### config.mk
export PLATFORM = ihp-sg13g2
export DESIGN_NAME = bcd_scan_display
export DESIGN_NICKNAME = d
export VERILOG_FILES = /design/src/rtl/bcd_scan_display.sv
export SDC_FILE = /design/constraint.sdc
export NUM_CORES = 1
export LEC_CHECK = 0
export ABC_AREA = 1
export ABC_CLOCK_PERIOD_IN_PS = 2900
export BUFFER_PORTS_ARGS = -buffer_cell sg13g2_buf_2
export CORE_ASPECT_RATIO = 0.7
export CORE_MARGIN = 25
export CORE_UTILIZATION = 55
export CTS_CLUSTER_SIZE = 5
export DETAILED_ROUTE_END_ITERATION = 12
export PLACE_DENSITY = 0.78
export SYNTH_ARGS = -nofsm -noshare
export SYNTH_HDL_FRONTEND = slang
export SYNTH_SLANG_ARGS = --single-unit
### constraint.sdc
create_clock -name clk -period 2.9 [get_ports clk]
set_input_delay 0.145 -clock clk [delete_from_list [all_inputs] [get_ports clk]]
set_output_delay 0.145 -clock clk [all_outputs]
set_load 0.03 [all_outputs]
### src/rtl/bcd_scan_display.sv
// Time-multiplexed, active-low seven-segment driver with a once-per-frame snapshot of the BCD digits.
// Optional feature: define LEADING_ZERO_BLANK_EN to blank leading zero digits (digit 0 is never blanked).
module bcd_scan_display #(
   parameter int DIGITS      = 4,
   parameter int REFRESH_DIV = 50000
) (
   input  logic                  clk,
   input  logic                  rst,
   input  logic [4*DIGITS-1:0]   bcd_in,
   input  logic [DIGITS-1:0]     dp_in,
   output logic [6:0]            seg,
   output logic                  dp,
   output logic [DIGITS-1:0]     an,
   output logic                  frame_tick
);

   localparam int PW = (REFRESH_DIV > 1) ? $clog2(REFRESH_DIV) : 1;
   localparam int IW = (DIGITS > 1) ? $clog2(DIGITS) : 1;
   localparam logic [PW-1:0] PLAST = PW'(REFRESH_DIV - 1);
   localparam logic [IW-1:0] ILAST = IW'(DIGITS - 1);

   logic [PW-1:0]          pcnt;
   logic [IW-1:0]          idx, nidx;
   logic [4*DIGITS-1:0]    shadow, cur_bcd;
   logic [DIGITS-1:0]      dp_shadow, cur_dp, blank;
   logic [3:0]             digit;
   logic                   tc, wrap;
   logic [6:0]             seg_nxt;

   function automatic logic [6:0] decode(input logic [3:0] d);
      case (d)
         4'd0:    decode = 7'b1000000;
         4'd1:    decode = 7'b1111001;
         4'd2:    decode = 7'b0100100;
         4'd3:    decode = 7'b0110000;
         4'd4:    decode = 7'b0011001;
         4'd5:    decode = 7'b0010010;
         4'd6:    decode = 7'b0000010;
         4'd7:    decode = 7'b1111000;
         4'd8:    decode = 7'b0000000;
         4'd9:    decode = 7'b0010000;
         default: decode = 7'b0111111;
      endcase
   endfunction

   assign tc   = (pcnt == PLAST);
   assign wrap = tc && (idx == ILAST);
   assign nidx = wrap ? '0 : IW'(idx + 1'b1);

   // On the wrap cycle the shadow is stale; show the value being captured.
   assign cur_bcd = wrap ? bcd_in : shadow;
   assign cur_dp  = wrap ? dp_in  : dp_shadow;
   assign digit   = cur_bcd[4*nidx +: 4];

`ifdef LEADING_ZERO_BLANK_EN
   always_comb begin
      logic nz;
      nz    = 1'b0;
      blank = '0;
      for (int i = DIGITS - 1; i >= 1; i--) begin
         nz       = nz | (|cur_bcd[4*i +: 4]);
         blank[i] = ~nz;
      end
   end
`else
   assign blank = '0;
`endif

   assign seg_nxt = blank[nidx] ? 7'b1111111 : decode(digit);

   always_ff @(posedge clk or posedge rst) begin
      if (rst) begin
         pcnt       <= '0;
         idx        <= ILAST;
         shadow     <= '0;
         dp_shadow  <= '0;
         seg        <= 7'b1111111;
         dp         <= 1'b1;
         an         <= '1;
         frame_tick <= 1'b0;
      end else begin
         frame_tick <= wrap;
         pcnt       <= tc ? '0 : PW'(pcnt + 1'b1);
         if (tc) begin
            idx <= nidx;
            seg <= seg_nxt;
            dp  <= ~cur_dp[nidx];
            an  <= ~(DIGITS'(1) << nidx);
         end
         if (wrap) begin
            shadow    <= bcd_in;
            dp_shadow <= dp_in;
         end
      end
   end

endmodule

* Word-level counts from Yosys, hierarchy flattened
Memory sizes are Yosys's and may differ from the RTL's. A register that Yosys moved wholly into a read port is not among the register bits.
Index checks and enable logic that the tools add are counted.
** Word-level totals
- Register bits :: 44
- Bits in latches :: 0
- Memory bits (writable) :: 0
- Bits in read-only memories :: 112
- Input port bits :: 22
- Output and inout port bits :: 13
- Word-level logic and storage cells :: 24
- Memories :: 1
** Cells by class
- $add $sub $neg :: 2
- Multipliers :: 0
- Div/mod/pow operators :: 0
- Order comparisons :: 1
- Eq/ne operators :: 2
- Shift operators :: 2
- Muxes and demuxes :: 6
- Bitwise operators :: 2
- Reductions and logical operators :: 1
** Memories
- (name not given) :: depth 16, width 7, rd ports 1, clocked after Yosys merged registers in 1, wr ports 0, RTL line 31 : case (d)
** Operators with widths (number)
- $mux 16 :: 2
- $add 16x1->16 const B :: 1
- $eq 16x16->1 const B :: 1
- $shiftx 16x5->4 :: 1
- $mux 4 :: 1
- $not 4->4 :: 1
- $shl 1x2->4 const A :: 1
- $lt 2x3->1 const B :: 1
- $add 2x1->2 const B :: 1
- $bmux 1 s2 :: 1
- $eq 2x2->1 const B :: 1
- $mux 2 :: 1
- $logic_and 1x1->1 :: 1
- $mux 1 :: 1
- $not 1->1 :: 1

* Longest topological paths before layout
Gate-level depths: netlist of the first run.
- Depth in word-level cells :: 6
- Gate-level depth with buffers :: 18
- Depth with buffers taken out :: 16

* Least setup slack after synthesis of the first run
No wires, ideal clock.
- Path kind :: flip-flop to flip-flop
- Start point :: register pcnt[0]
- End point :: register seg[3]
- Library setup time :: 0.117 ns
- Arrival :: 1.402 ns
- Data required time :: 2.783 ns
- Path slack :: 1.380 ns
- Stages on the path, launching flop included :: 19
- Path buffers :: 2
- Clock period less this slack :: 1.520 ns
- Cell sequence :: dfrbpq_1 nand2_2 nor2b_2 nand2_2 nor2_2 nand3_1 buf_4 buf_8 nand2_1 nand2_2 nand2_1 nand2_1 nor2_2 nand2_1 nand2_2 inv_2 nand2_2 nand3_1 nand2_1
** Between the ends
- Word-level cells in the longest chain between the ends :: 4
- Elaborated cells between the ends (all ways) :: 5
- Those cells by class :: eq/ne: 1; shift: 1; mux: 2; reduce/logical: 1
** RTL lines
- from (decl) :: RTL line 22 : logic [PW-1:0] pcnt;
- from (signal assigned) :: RTL line 83 : pcnt <= tc ? '0 : PW'(pcnt + 1'b1);
- $eq 16x16->1 :: RTL line 46 : assign tc = (pcnt == PLAST);
- $logic_and 1x1->1 :: RTL line 47 : assign wrap = tc && (idx == ILAST);
- $mux 16
- net cur_bcd[8] :: RTL line 24 : logic [4*DIGITS-1:0] shadow, cur_bcd;
- $shiftx 16x5->4 :: RTL line 53 : assign digit = cur_bcd[4*nidx +: 4];
- to (decl) :: RTL line 11 : output logic [6:0] seg,
The timed path passes the listed nets, and every way through them passes these cells.
A chain may end at the register's enable or synchronous reset.

* Worst setup path in the final report of the first run
- Start point :: register pcnt[0]
- End point :: register seg[0]
The elaborated chain is that of the path after synthesis.

==> results of run 1 <==
==> cell usage after synthesis, drive strengths merged <==
cell type	n	area [sq um]
and4	1	14.52
nor2b	6	65.32
xor2	5	72.58
nand4	9	97.98
nor3	6	61.69
nor2	18	166.9
dfrbpq	51	2498
nand3	7	63.50
a221oi	1	14.52
inv	39	221.4
a21oi	6	54.43
and2	1	9.072
buf	5	83.46
nor4	3	32.66
o21ai	18	163.3
xnor2	6	87.09
nand2	77	638.7
a21o	2	25.40
and3	1	12.70
a22oi	1	10.85
mux2	4	72.58
==> cell families after synthesis <==
logic type,share of synthesized area
and+or+nand+nor,0.2604
AOI/OAI and AO/OA,0.06011
xor gates and xnor gates,0.03574
DFF,0.5593
muxes,0.01625
buffers and inverters,0.06824
==> through the flow <==
stage | worst slack [ns] | std cells | instance area [sq um]
6_report | 0.7957 | 326 | 4966
5_1_grt | 0.5785 | 326 | 4966
4_1_cts | 0.7901 | 326 | 4966
3_5_place_dp | 0.8143 | 312 | 4808
3_3_place_gp | 1.009 | 312 | 4808
2_1_floorplan | 1.380 | 267 | 4467
==> final timing paths <==
kind                       startpoint        end  slack [ns]  cells past startpoint
setup reg to reg              pcnt[0]     seg[0]        0.80                     16
hold / removal              bcd_in[1]  shadow[1]        0.10                      3
min in group asynchronous         rst   pcnt[11]        0.21                      2
max in group asynchronous         rst     seg[5]        2.13                      4
setup / recovery              pcnt[0]     seg[0]        0.80                     16
hold reg to reg               pcnt[2]    pcnt[2]        0.28                      1
==> critical path, stage by stage (launching register included) <==
cell	delay, ns
dfrbpq_1	0.22
nand2_2	0.07
nor2b_2	0.08
nand2_2	0.11
nor2_2	0.13
nand3_1	0.22
buf_1	0.22
buf_1	0.21
nand2_2	0.06
o21ai_1	0.06
nand2_1	0.06
nand2_2	0.05
nor2_2	0.14
nand2_2	0.11
a21oi_1	0.12
nand2_1	0.08
o21ai_1	0.04
==> layer usage <==
layer / vias to the layer above / global-route usage / share of wire
Metal5: - / 0 / 0
Metal4: 0 / 0 / 0.0068
Metal3: 12 / 0.09386 / 0.48
Metal2: 853 / 0.1351 / 0.51
Metal1: 1004 / - / -
==> flip-flops by register name, summed over array words and instances (netlist names) <==
name and count:
pcnt 16, seg 7, dp 1, an 4
shadow 16, dp_shadow 4, frame_tick 1, idx 2
==> power by group through the flow <==
stage	Combinational (mW)	Sequential, mW	Clock (mW)
after CTS	0.0248	0.897	0.273
final	0.0244	0.897	0.267
after global placement	0.0242	0.909	0
after floorplan	0.00944	0.910	0
after global routing	0.0272	0.896	0.301
after detailed placement	0.0245	0.909	0
==> final cells by class <==
class	instances	area, sq um
flip-flops and latches	51	2498
fillers	403	2722
clock inverters	5	27.22
clock buffers	9	130.6
inverters	39	221.4
multi-input cells	172	1664
repair buffers	50	424.6
==> summary.txt, run 1 <==
Status: completed
Max-cap violations: 0
Die height: 125.4 um
Starting Density: 0.5811
Post-synth net total: 289
Final Hold Viols: 0
CP Class: flip-flop to flip-flop
Syn avg cell area: 16.73 sq um
CTS tree: done
CP endpoint kind: flip-flop
Setup Viol. Count Final: 0
Commonest non-fill, non-tap cell in the layout: nand2_1
Clock Sinks: 51
Mapped cell area: 4467 sq um
Total GRT Usage: 0.05620
Area Overhead vs Synth: 11.17%
DRT Pass-1 Iters: 4
Most frequent cells in the layout: nand2_1, dfrbpq_1, inv_1
CTS Buf Count: 9
Vias in the first global route: 1990
Unrepaired setup endpoints after global routing: no
Via count: 1869
CORE AREA: 7688 sq um
Post-DRT Antenna Nets: 0
CP arrival: 2.21 ns
Sum Neg Setup Slack: 0 ns
Post-route minimum period: 2.104 ns
Cell area power density: 239.3 nW/um^2
Port Buffers: 34
First-pass GRT wire length: 12340 um
Largest net degree at the start of global routing: 9
Post-Syn Instances: 267
Worst vdd ir: 14.17 mV
Routed wire per std cell: 23.48 um
Relative slew slack: 0.7168
Longest Clk Path Bufs: 2
# IOs: 35
Clock Power Share: 0.225
Yosys cell types: 29
Seq/Total Area, Yosys: 0.5593
Chip width: 157.7 um
H-tree Lvls: 3
Routability congestion estimate: 0.4806
Antenna fix cells: 0
Sw Share: 0.1361
Register bit total from synthesis: 51
Num rows: 19
Routed wl Metal4: 52 um
Max-fanout violation count: 0
Drt initial violations: 117
Clock root cell: buf_4
Combinational Power Share: 0.021
Yosys warning total: 1
Internal power: 1.027 mW
Fin Hold WS: 0.1029 ns
CTS hold repair buffers: 0
# Taps: 0
Period utilization: 0.7256
Clk Latency, worst-skew pair: 0.23 ns
Worst slew pin tran: 0.7102 ns
Nets: 345
Initial antenna violation count: 0
Leak pwr: 193.8 nW
PostCTS Resize Cnt: 0
Total wire length: 7656 um
Sequential Power Share: 0.755
CP required: 3.00 ns
Fmax: 475.2 MHz
Die area: 19780 sq um
Vias per inst: 5.733
# DRC: 0
Switching Power: 0.1618 mW
Grt total ovfl: 0
Fraction of layout cells with a size suffix above 1: 0.2515
Crit path launch type: flip-flop
Post-CTS setup buffers: 0
Fin util: 0.6460
HPWL Detailed: 6133 um
PnR Total Power: 1.189 mW
Pins Over Slew Limit: 0
Metal2 wire length: 3926 um
HP Class: input pin to flip-flop
Max FO, Critical Path: 8
Clk slew on worst S/H paths: 0.05 ns
Worst Clk Skew: 0.004392 ns
Metal3 WL: 3676 um
Note: power is estimated with default switching activity, not from simulation.
==> inputs of run 2 (changes only) <==
--- a/config.mk
+++ b/config.mk
@@ -6,7 +6,7 @@
 export NUM_CORES = 1
 export LEC_CHECK = 0
 export ABC_AREA = 1
-export ABC_CLOCK_PERIOD_IN_PS = 2900
+export ABC_CLOCK_PERIOD_IN_PS = 2150
 export BUFFER_PORTS_ARGS = -buffer_cell sg13g2_buf_2
 export CORE_ASPECT_RATIO = 0.7
 export CORE_MARGIN = 25
==> constraint.sdc (replaced) <==
create_clock -name clk -period 2.15 [get_ports clk]
set_input_delay 0.1075 -clock clk [delete_from_list [all_inputs] [get_ports clk]]
set_output_delay 0.1075 -clock clk [all_outputs]
set_load 0.03 [all_outputs]
==> run 2 against run 1 <==
Compared with the run above:
- sequential power increased by 35%
- fmax increased by 12%
- sequential share of layout area decreased by 0.38 points
- via count increased by 3.3%
- die area unchanged
- global-route usage about the same
- cell count increased by 1.5%
- hold slack got worse by 0.036 ns
- count of clock-buffer cells in the layout unchanged
- non-clock buffer count increased by 5
- largest cell class unchanged
==> summary.txt, run 2 (same netlist as run 1, synthesis figures left out) <==
DRT Pass-1 Iters: 4
Relative slew slack: 0.8611
CP required: 2.25 ns
Worst slack at placement: 0.2801 ns
Final Hold Viols: 0
Placed cell areas: 4846 sq um
Fmax: 531.0 MHz
Routed wire per std cell: 22.95 um
Clock Sinks: 51
Cell area power density: 321.0 nW/um^2
Via count: 1931
CTS Buf Count: 9
Most frequent cells in the layout: nand2_1, dfrbpq_1, inv_1
Worst path depth: 17
Starting Density: 0.5811
Worst slew pin tran: 0.3483 ns
FF-to-FF End: seg[5]
# Taps: 0
Clk Latency, worst-skew pair: 0.23 ns
Fraction of layout cells with a size suffix above 1: 0.2508
CTS hold repair buffers: 0
CTS tree: done
Post-route insts no fill: 331
Largest registers: pcnt: 16 flops, shadow: 16 flops, seg: 7 flops
# DRC: 0
Total wire length: 7596 um
Vias per inst: 5.834
Slowest stage delay, CP: 0.26 ns
Longest Clk Path Bufs: 2
Total GRT Usage: 0.05575
Pins Over Slew Limit: 0
Num rows: 19
Drt initial violations: 98
Largest net degree at the start of global routing: 9
Status: completed
PostCTS Resize Cnt: 0
CORE AREA: 7688 sq um
Routability congestion estimate: 0.4753
First-pass GRT wire length: 12390 um
FF-to-FF setup slack: 0.27 ns
Max-cap violations: 0
Total placed cells including tap cells: 317
CP endpoint kind: flip-flop
Post-route cell area: 5004 sq um
R2R cell count: 17
Setup crit end: seg[5]
Slowest CP cell: nand3_1
# IOs: 35
Hold Path Depth: 3
CP bufs+invs: 2
Fin util: 0.6509
Commonest non-fill, non-tap cell in the layout: nand2_1
Period utilization: 0.8760
Leak pwr: 193.2 nW
Sum Neg Setup Slack: 0 ns
Chip width: 157.7 um
Worst Clk Skew: 0.003245 ns
Worst R2R Start: pcnt[0]
CP Class: flip-flop to flip-flop
Clock root cell: buf_4
Nets: 350
Vias in the first global route: 2013
Clk slew on worst S/H paths: 0.05 ns
Crit path launch type: flip-flop
Crit path from: pcnt[0]
HP Class: input pin to flip-flop
Post-DRT Antenna Nets: 0
HPWL Detailed: 6098 um
Max FO, Critical Path: 8
Fill count: 394
CP arrival: 1.98 ns
Crit-path cells: nand2_2 > nor2b_2 > nand2_2 > nor2_2 > nand3_1 > buf_1 > nand2_1 > nand2_2 > nand2_1 > nand2_1 > nor2_2 > nand2_2 > inv_4 > nor2_2 > nor2_2 > nand2_1 > o21ai_1
Max-fanout violation count: 0
Area occupied by multi-input gates: 1664 sq um
Port Buffers: 34
Grt total ovfl: 0
Unrepaired setup endpoints after global routing: no
Die area: 19780 sq um
Worst vdd ir: 3.599 mV
Post-route minimum period: 1.883 ns
Post-CTS setup buffers: 0
Initial antenna violation count: 0
PnR worst setup slack: 0.2667 ns
Setup Viol. Count Final: 0
Die height: 125.4 um
Register area: 2498 sq um
H-tree Lvls: 3
Area Overhead vs Synth: 12.02%
Antenna fix cells: 0
Cell family with most CP delay: simple AND/OR/NAND/NOR gates
==> run 2: cell types whose count changed in the layout (fill, tap and decap cells not counted) <==
cell / previous run / this run
buf_1: 16 / 20
buf_2: 34 / 35
==> run 2: cell type report <==
cell class,count,share of cell area
clock buffers,9,0.02611
repair buffers,55,0.09246
clock inverters,5,0.005439
flip-flops and latches,51,0.4993
multi-input cells,172,0.3325
inverters,39,0.04423
==> run 2: worst reg2reg max path: cells and delay by family (launching register included) <==
family	cells	stage delay, ns
compound gates	1	0.05
flops	1	0.22
simple gates	14	1.27
buf+inv	2	0.20
==> run 2: worst min-delay path by stage <==
stage                    from   endpoint  slack [ns]
finish              bcd_in[2]  shadow[2]        0.07
global route        bcd_in[4]  shadow[4]        0.05
CTS                 bcd_in[2]  shadow[2]        0.06
detailed placement   pcnt[10]   pcnt[10]        0.28
global placement      pcnt[2]    pcnt[2]        0.27
floorplan           bcd_in[0]  shadow[0]        0.23
==> run 2: metrics by stage <==
step	hold WS (ns)	total power, mW
3_5_place_dp	0.2759	1.259
6_report	0.06694	1.606
5_1_grt	0.04968	1.648
3_3_place_gp	0.2696	1.258
2_1_floorplan	0.2331	1.240
4_1_cts	0.05968	1.612
==> run 2: power breakdown <==
part / total, mW / internal (mW) / switching [mW]
Clock: 0.363 / 0.161 / 0.201
Combinational: 0.0334 / 0.0142 / 0.0191
Sequential: 1.21 / 1.21 / 0.000607
==> run 2: routing by layer <==
layer,up-vias,GRT usage,wire (um)
Metal1,1020,-,-
Metal2,867,0.1316,3657
Metal3,44,0.09495,3716
Metal4,0,0,223
Metal5,-,0,0
==> inputs of run 3 (changes only) <==
--- a/config.mk
+++ b/config.mk
@@ -7,7 +7,7 @@
 export LEC_CHECK = 0
 export ABC_AREA = 1
 export ABC_CLOCK_PERIOD_IN_PS = 2150
-export BUFFER_PORTS_ARGS = -buffer_cell sg13g2_buf_2
+export BUFFER_PORTS_ARGS = -buffer_cell sg13g2_buf_1
 export CORE_ASPECT_RATIO = 0.7
 export CORE_MARGIN = 25
 export CORE_UTILIZATION = 55
==> run 3 against run 2 <==
Compared with the run above:
- sequential power barely moved
- register-to-register slack barely moved
- flip-flop and latch count did not move
- sequential share of layout area rose by 0.70 points
- first-iteration DRC count fell by 13%
- fmax rose by 0.15%
- utilization fell by 0.90 points
- critical path type unchanged
- largest cell class unchanged
- highest routed layer unchanged
==> summary.txt, run 3 (same netlist as run 1, synthesis figures left out) <==
Relative slew slack: 0.8726
Port Buffers: 34
Num rows: 19
Area Overhead vs Synth: 10.48%
Post-DRT Antenna Nets: 0
Leak pwr: 195.0 nW
Nets: 349
Most frequent cells in the layout: nand2_1, buf_1, dfrbpq_1
Setup Viol. Count Final: 0
Pins Over Slew Limit: 0
Cell area power density: 325.1 nW/um^2
Max-cap violations: 0
Status: completed
HP Class: input pin to flip-flop
CP endpoint kind: flip-flop
DRT Pass-1 Iters: 4
CTS hold repair buffers: 0
Worst vdd ir: 2.412 mV
Commonest non-fill, non-tap cell in the layout: nand2_1
Unrepaired setup endpoints after global routing: no
Vias per inst: 5.536
Clk Latency, worst-skew pair: 0.24 ns
Area occupied by multi-input gates: 1664 sq um
Chip width: 157.7 um
CP required: 2.25 ns
Total wire length: 7344 um
Post-CTS setup buffers: 0
Period utilization: 0.8746
Worst slew pin tran: 0.3195 ns
Antenna fix cells: 0
CTS Buf Count: 9
Sum Neg Setup Slack: 0 ns
HPWL Detailed: 5789 um
Die height: 125.4 um
Clk slew on worst S/H paths: 0.05 ns
GR Util Metal4: 0
Clock root cell: buf_4
Max-fanout violation count: 0
Routed wire per std cell: 22.25 um
CORE AREA: 7688 sq um
Worst Clk Skew: 0.005372 ns
Largest registers: pcnt: 16 flops, shadow: 16 flops, seg: 7 flops
FF-to-FF End: seg[1]
Grt total ovfl: 0
Starting Density: 0.5811
Worst R2R Start: pcnt[0]
R2R cell count: 17
# IOs: 35
Post-route minimum period: 1.880 ns
Routability congestion estimate: 0.4739
Total GRT Usage: 0.05458
Metal3 Track Usage GR: 0.09296
Crit path launch type: flip-flop
Max FO, Critical Path: 7
Crit path from: pcnt[0]
Fin util: 0.6420
CTS tree: done
First-pass GRT wire length: 11890 um
Initial antenna violation count: 0
Largest net degree at the start of global routing: 9
Drt initial violations: 85
Final Hold Viols: 0
Longest Clk Path Bufs: 2
Grt Metal2 use: 0.1289
Hold wc startpoint: bcd_in[1]
Fmax: 531.8 MHz
FF-to-FF setup slack: 0.27 ns
Clock Sinks: 51
CP Class: flip-flop to flip-flop
Vias in the first global route: 2015
Die area: 19780 sq um
Worst Hold End: shadow[1]
Fill count: 402
PostCTS Resize Cnt: 0
Register area: 2498 sq um
# DRC: 0
Fraction of layout cells with a size suffix above 1: 0.1485
# Taps: 0
H-tree Lvls: 3
CP arrival: 1.98 ns
Hold Path Depth: 3
GRT Max-Usage Layer: Metal2
Via count: 1827
==> run 3: layer usage <==
metal / share of wire / wire (um)
Metal5: 0 / 0
Metal4: 0.0078 / 57
Metal3: 0.49 / 3597
Metal2: 0.50 / 3689
==> run 3: worst max path at each step <==
stage | endpoint | slack, ns
after floorplan | seg[3] | 0.63
after global placement | seg[1] | 0.33
after detailed placement | seg[5] | 0.30
after CTS | seg[1] | 0.27
after global routing | seg[1] | 0.04
final | seg[1] | 0.27
==> run 3: where the power goes <==
| part | internal, mW | switching, mW |
|---|---|---|
| Sequential | 1.21 | 0.000637 |
| Combinational | 0.0101 | 0.0185 |
| Clock | 0.161 | 0.204 |
| Total | 1.38 | 0.223 |
==> run 3: final cells by class <==
class	count	share of cell area
Sequential cell	51	0.5063
Timing Repair Buffer	54	0.07978
Clock buffer	9	0.02647
Multi-Input combinational cell	172	0.3371
Clock inverter	5	0.005515
Inverter	39	0.04485
==> run 3: through the flow <==
stage          area (sq um)  power (mW)  instances  setup WS, ns  hold slack [ns]
3_5_place_dp           4777       1.254        316        0.2954           0.2727
5_1_grt                4935       1.648        330       0.04482          0.04867
4_1_cts                4935       1.613        330        0.2730          0.05000
3_3_place_gp           4777       1.254        316        0.3266           0.2686
6_report               4935       1.604        330        0.2696          0.05893
2_1_floorplan          4467       1.240        267        0.6302           0.2331
==> run 3: critical path, stage by stage, from the launching register on <==
cell and delay, ns:
dfrbpq_1 0.22, nand2_2 0.07, nor2b_2 0.08, nand2_2 0.11
nor2_2 0.09, nand3_1 0.27, buf_1 0.16, nand2_1 0.06
nand2_2 0.05, nand2_1 0.04, nand2_2 0.06, nor2_2 0.13
nand2_2 0.11, inv_4 0.04, nor2_2 0.03, nor2_2 0.08
inv_2 0.04, o21ai_1 0.09
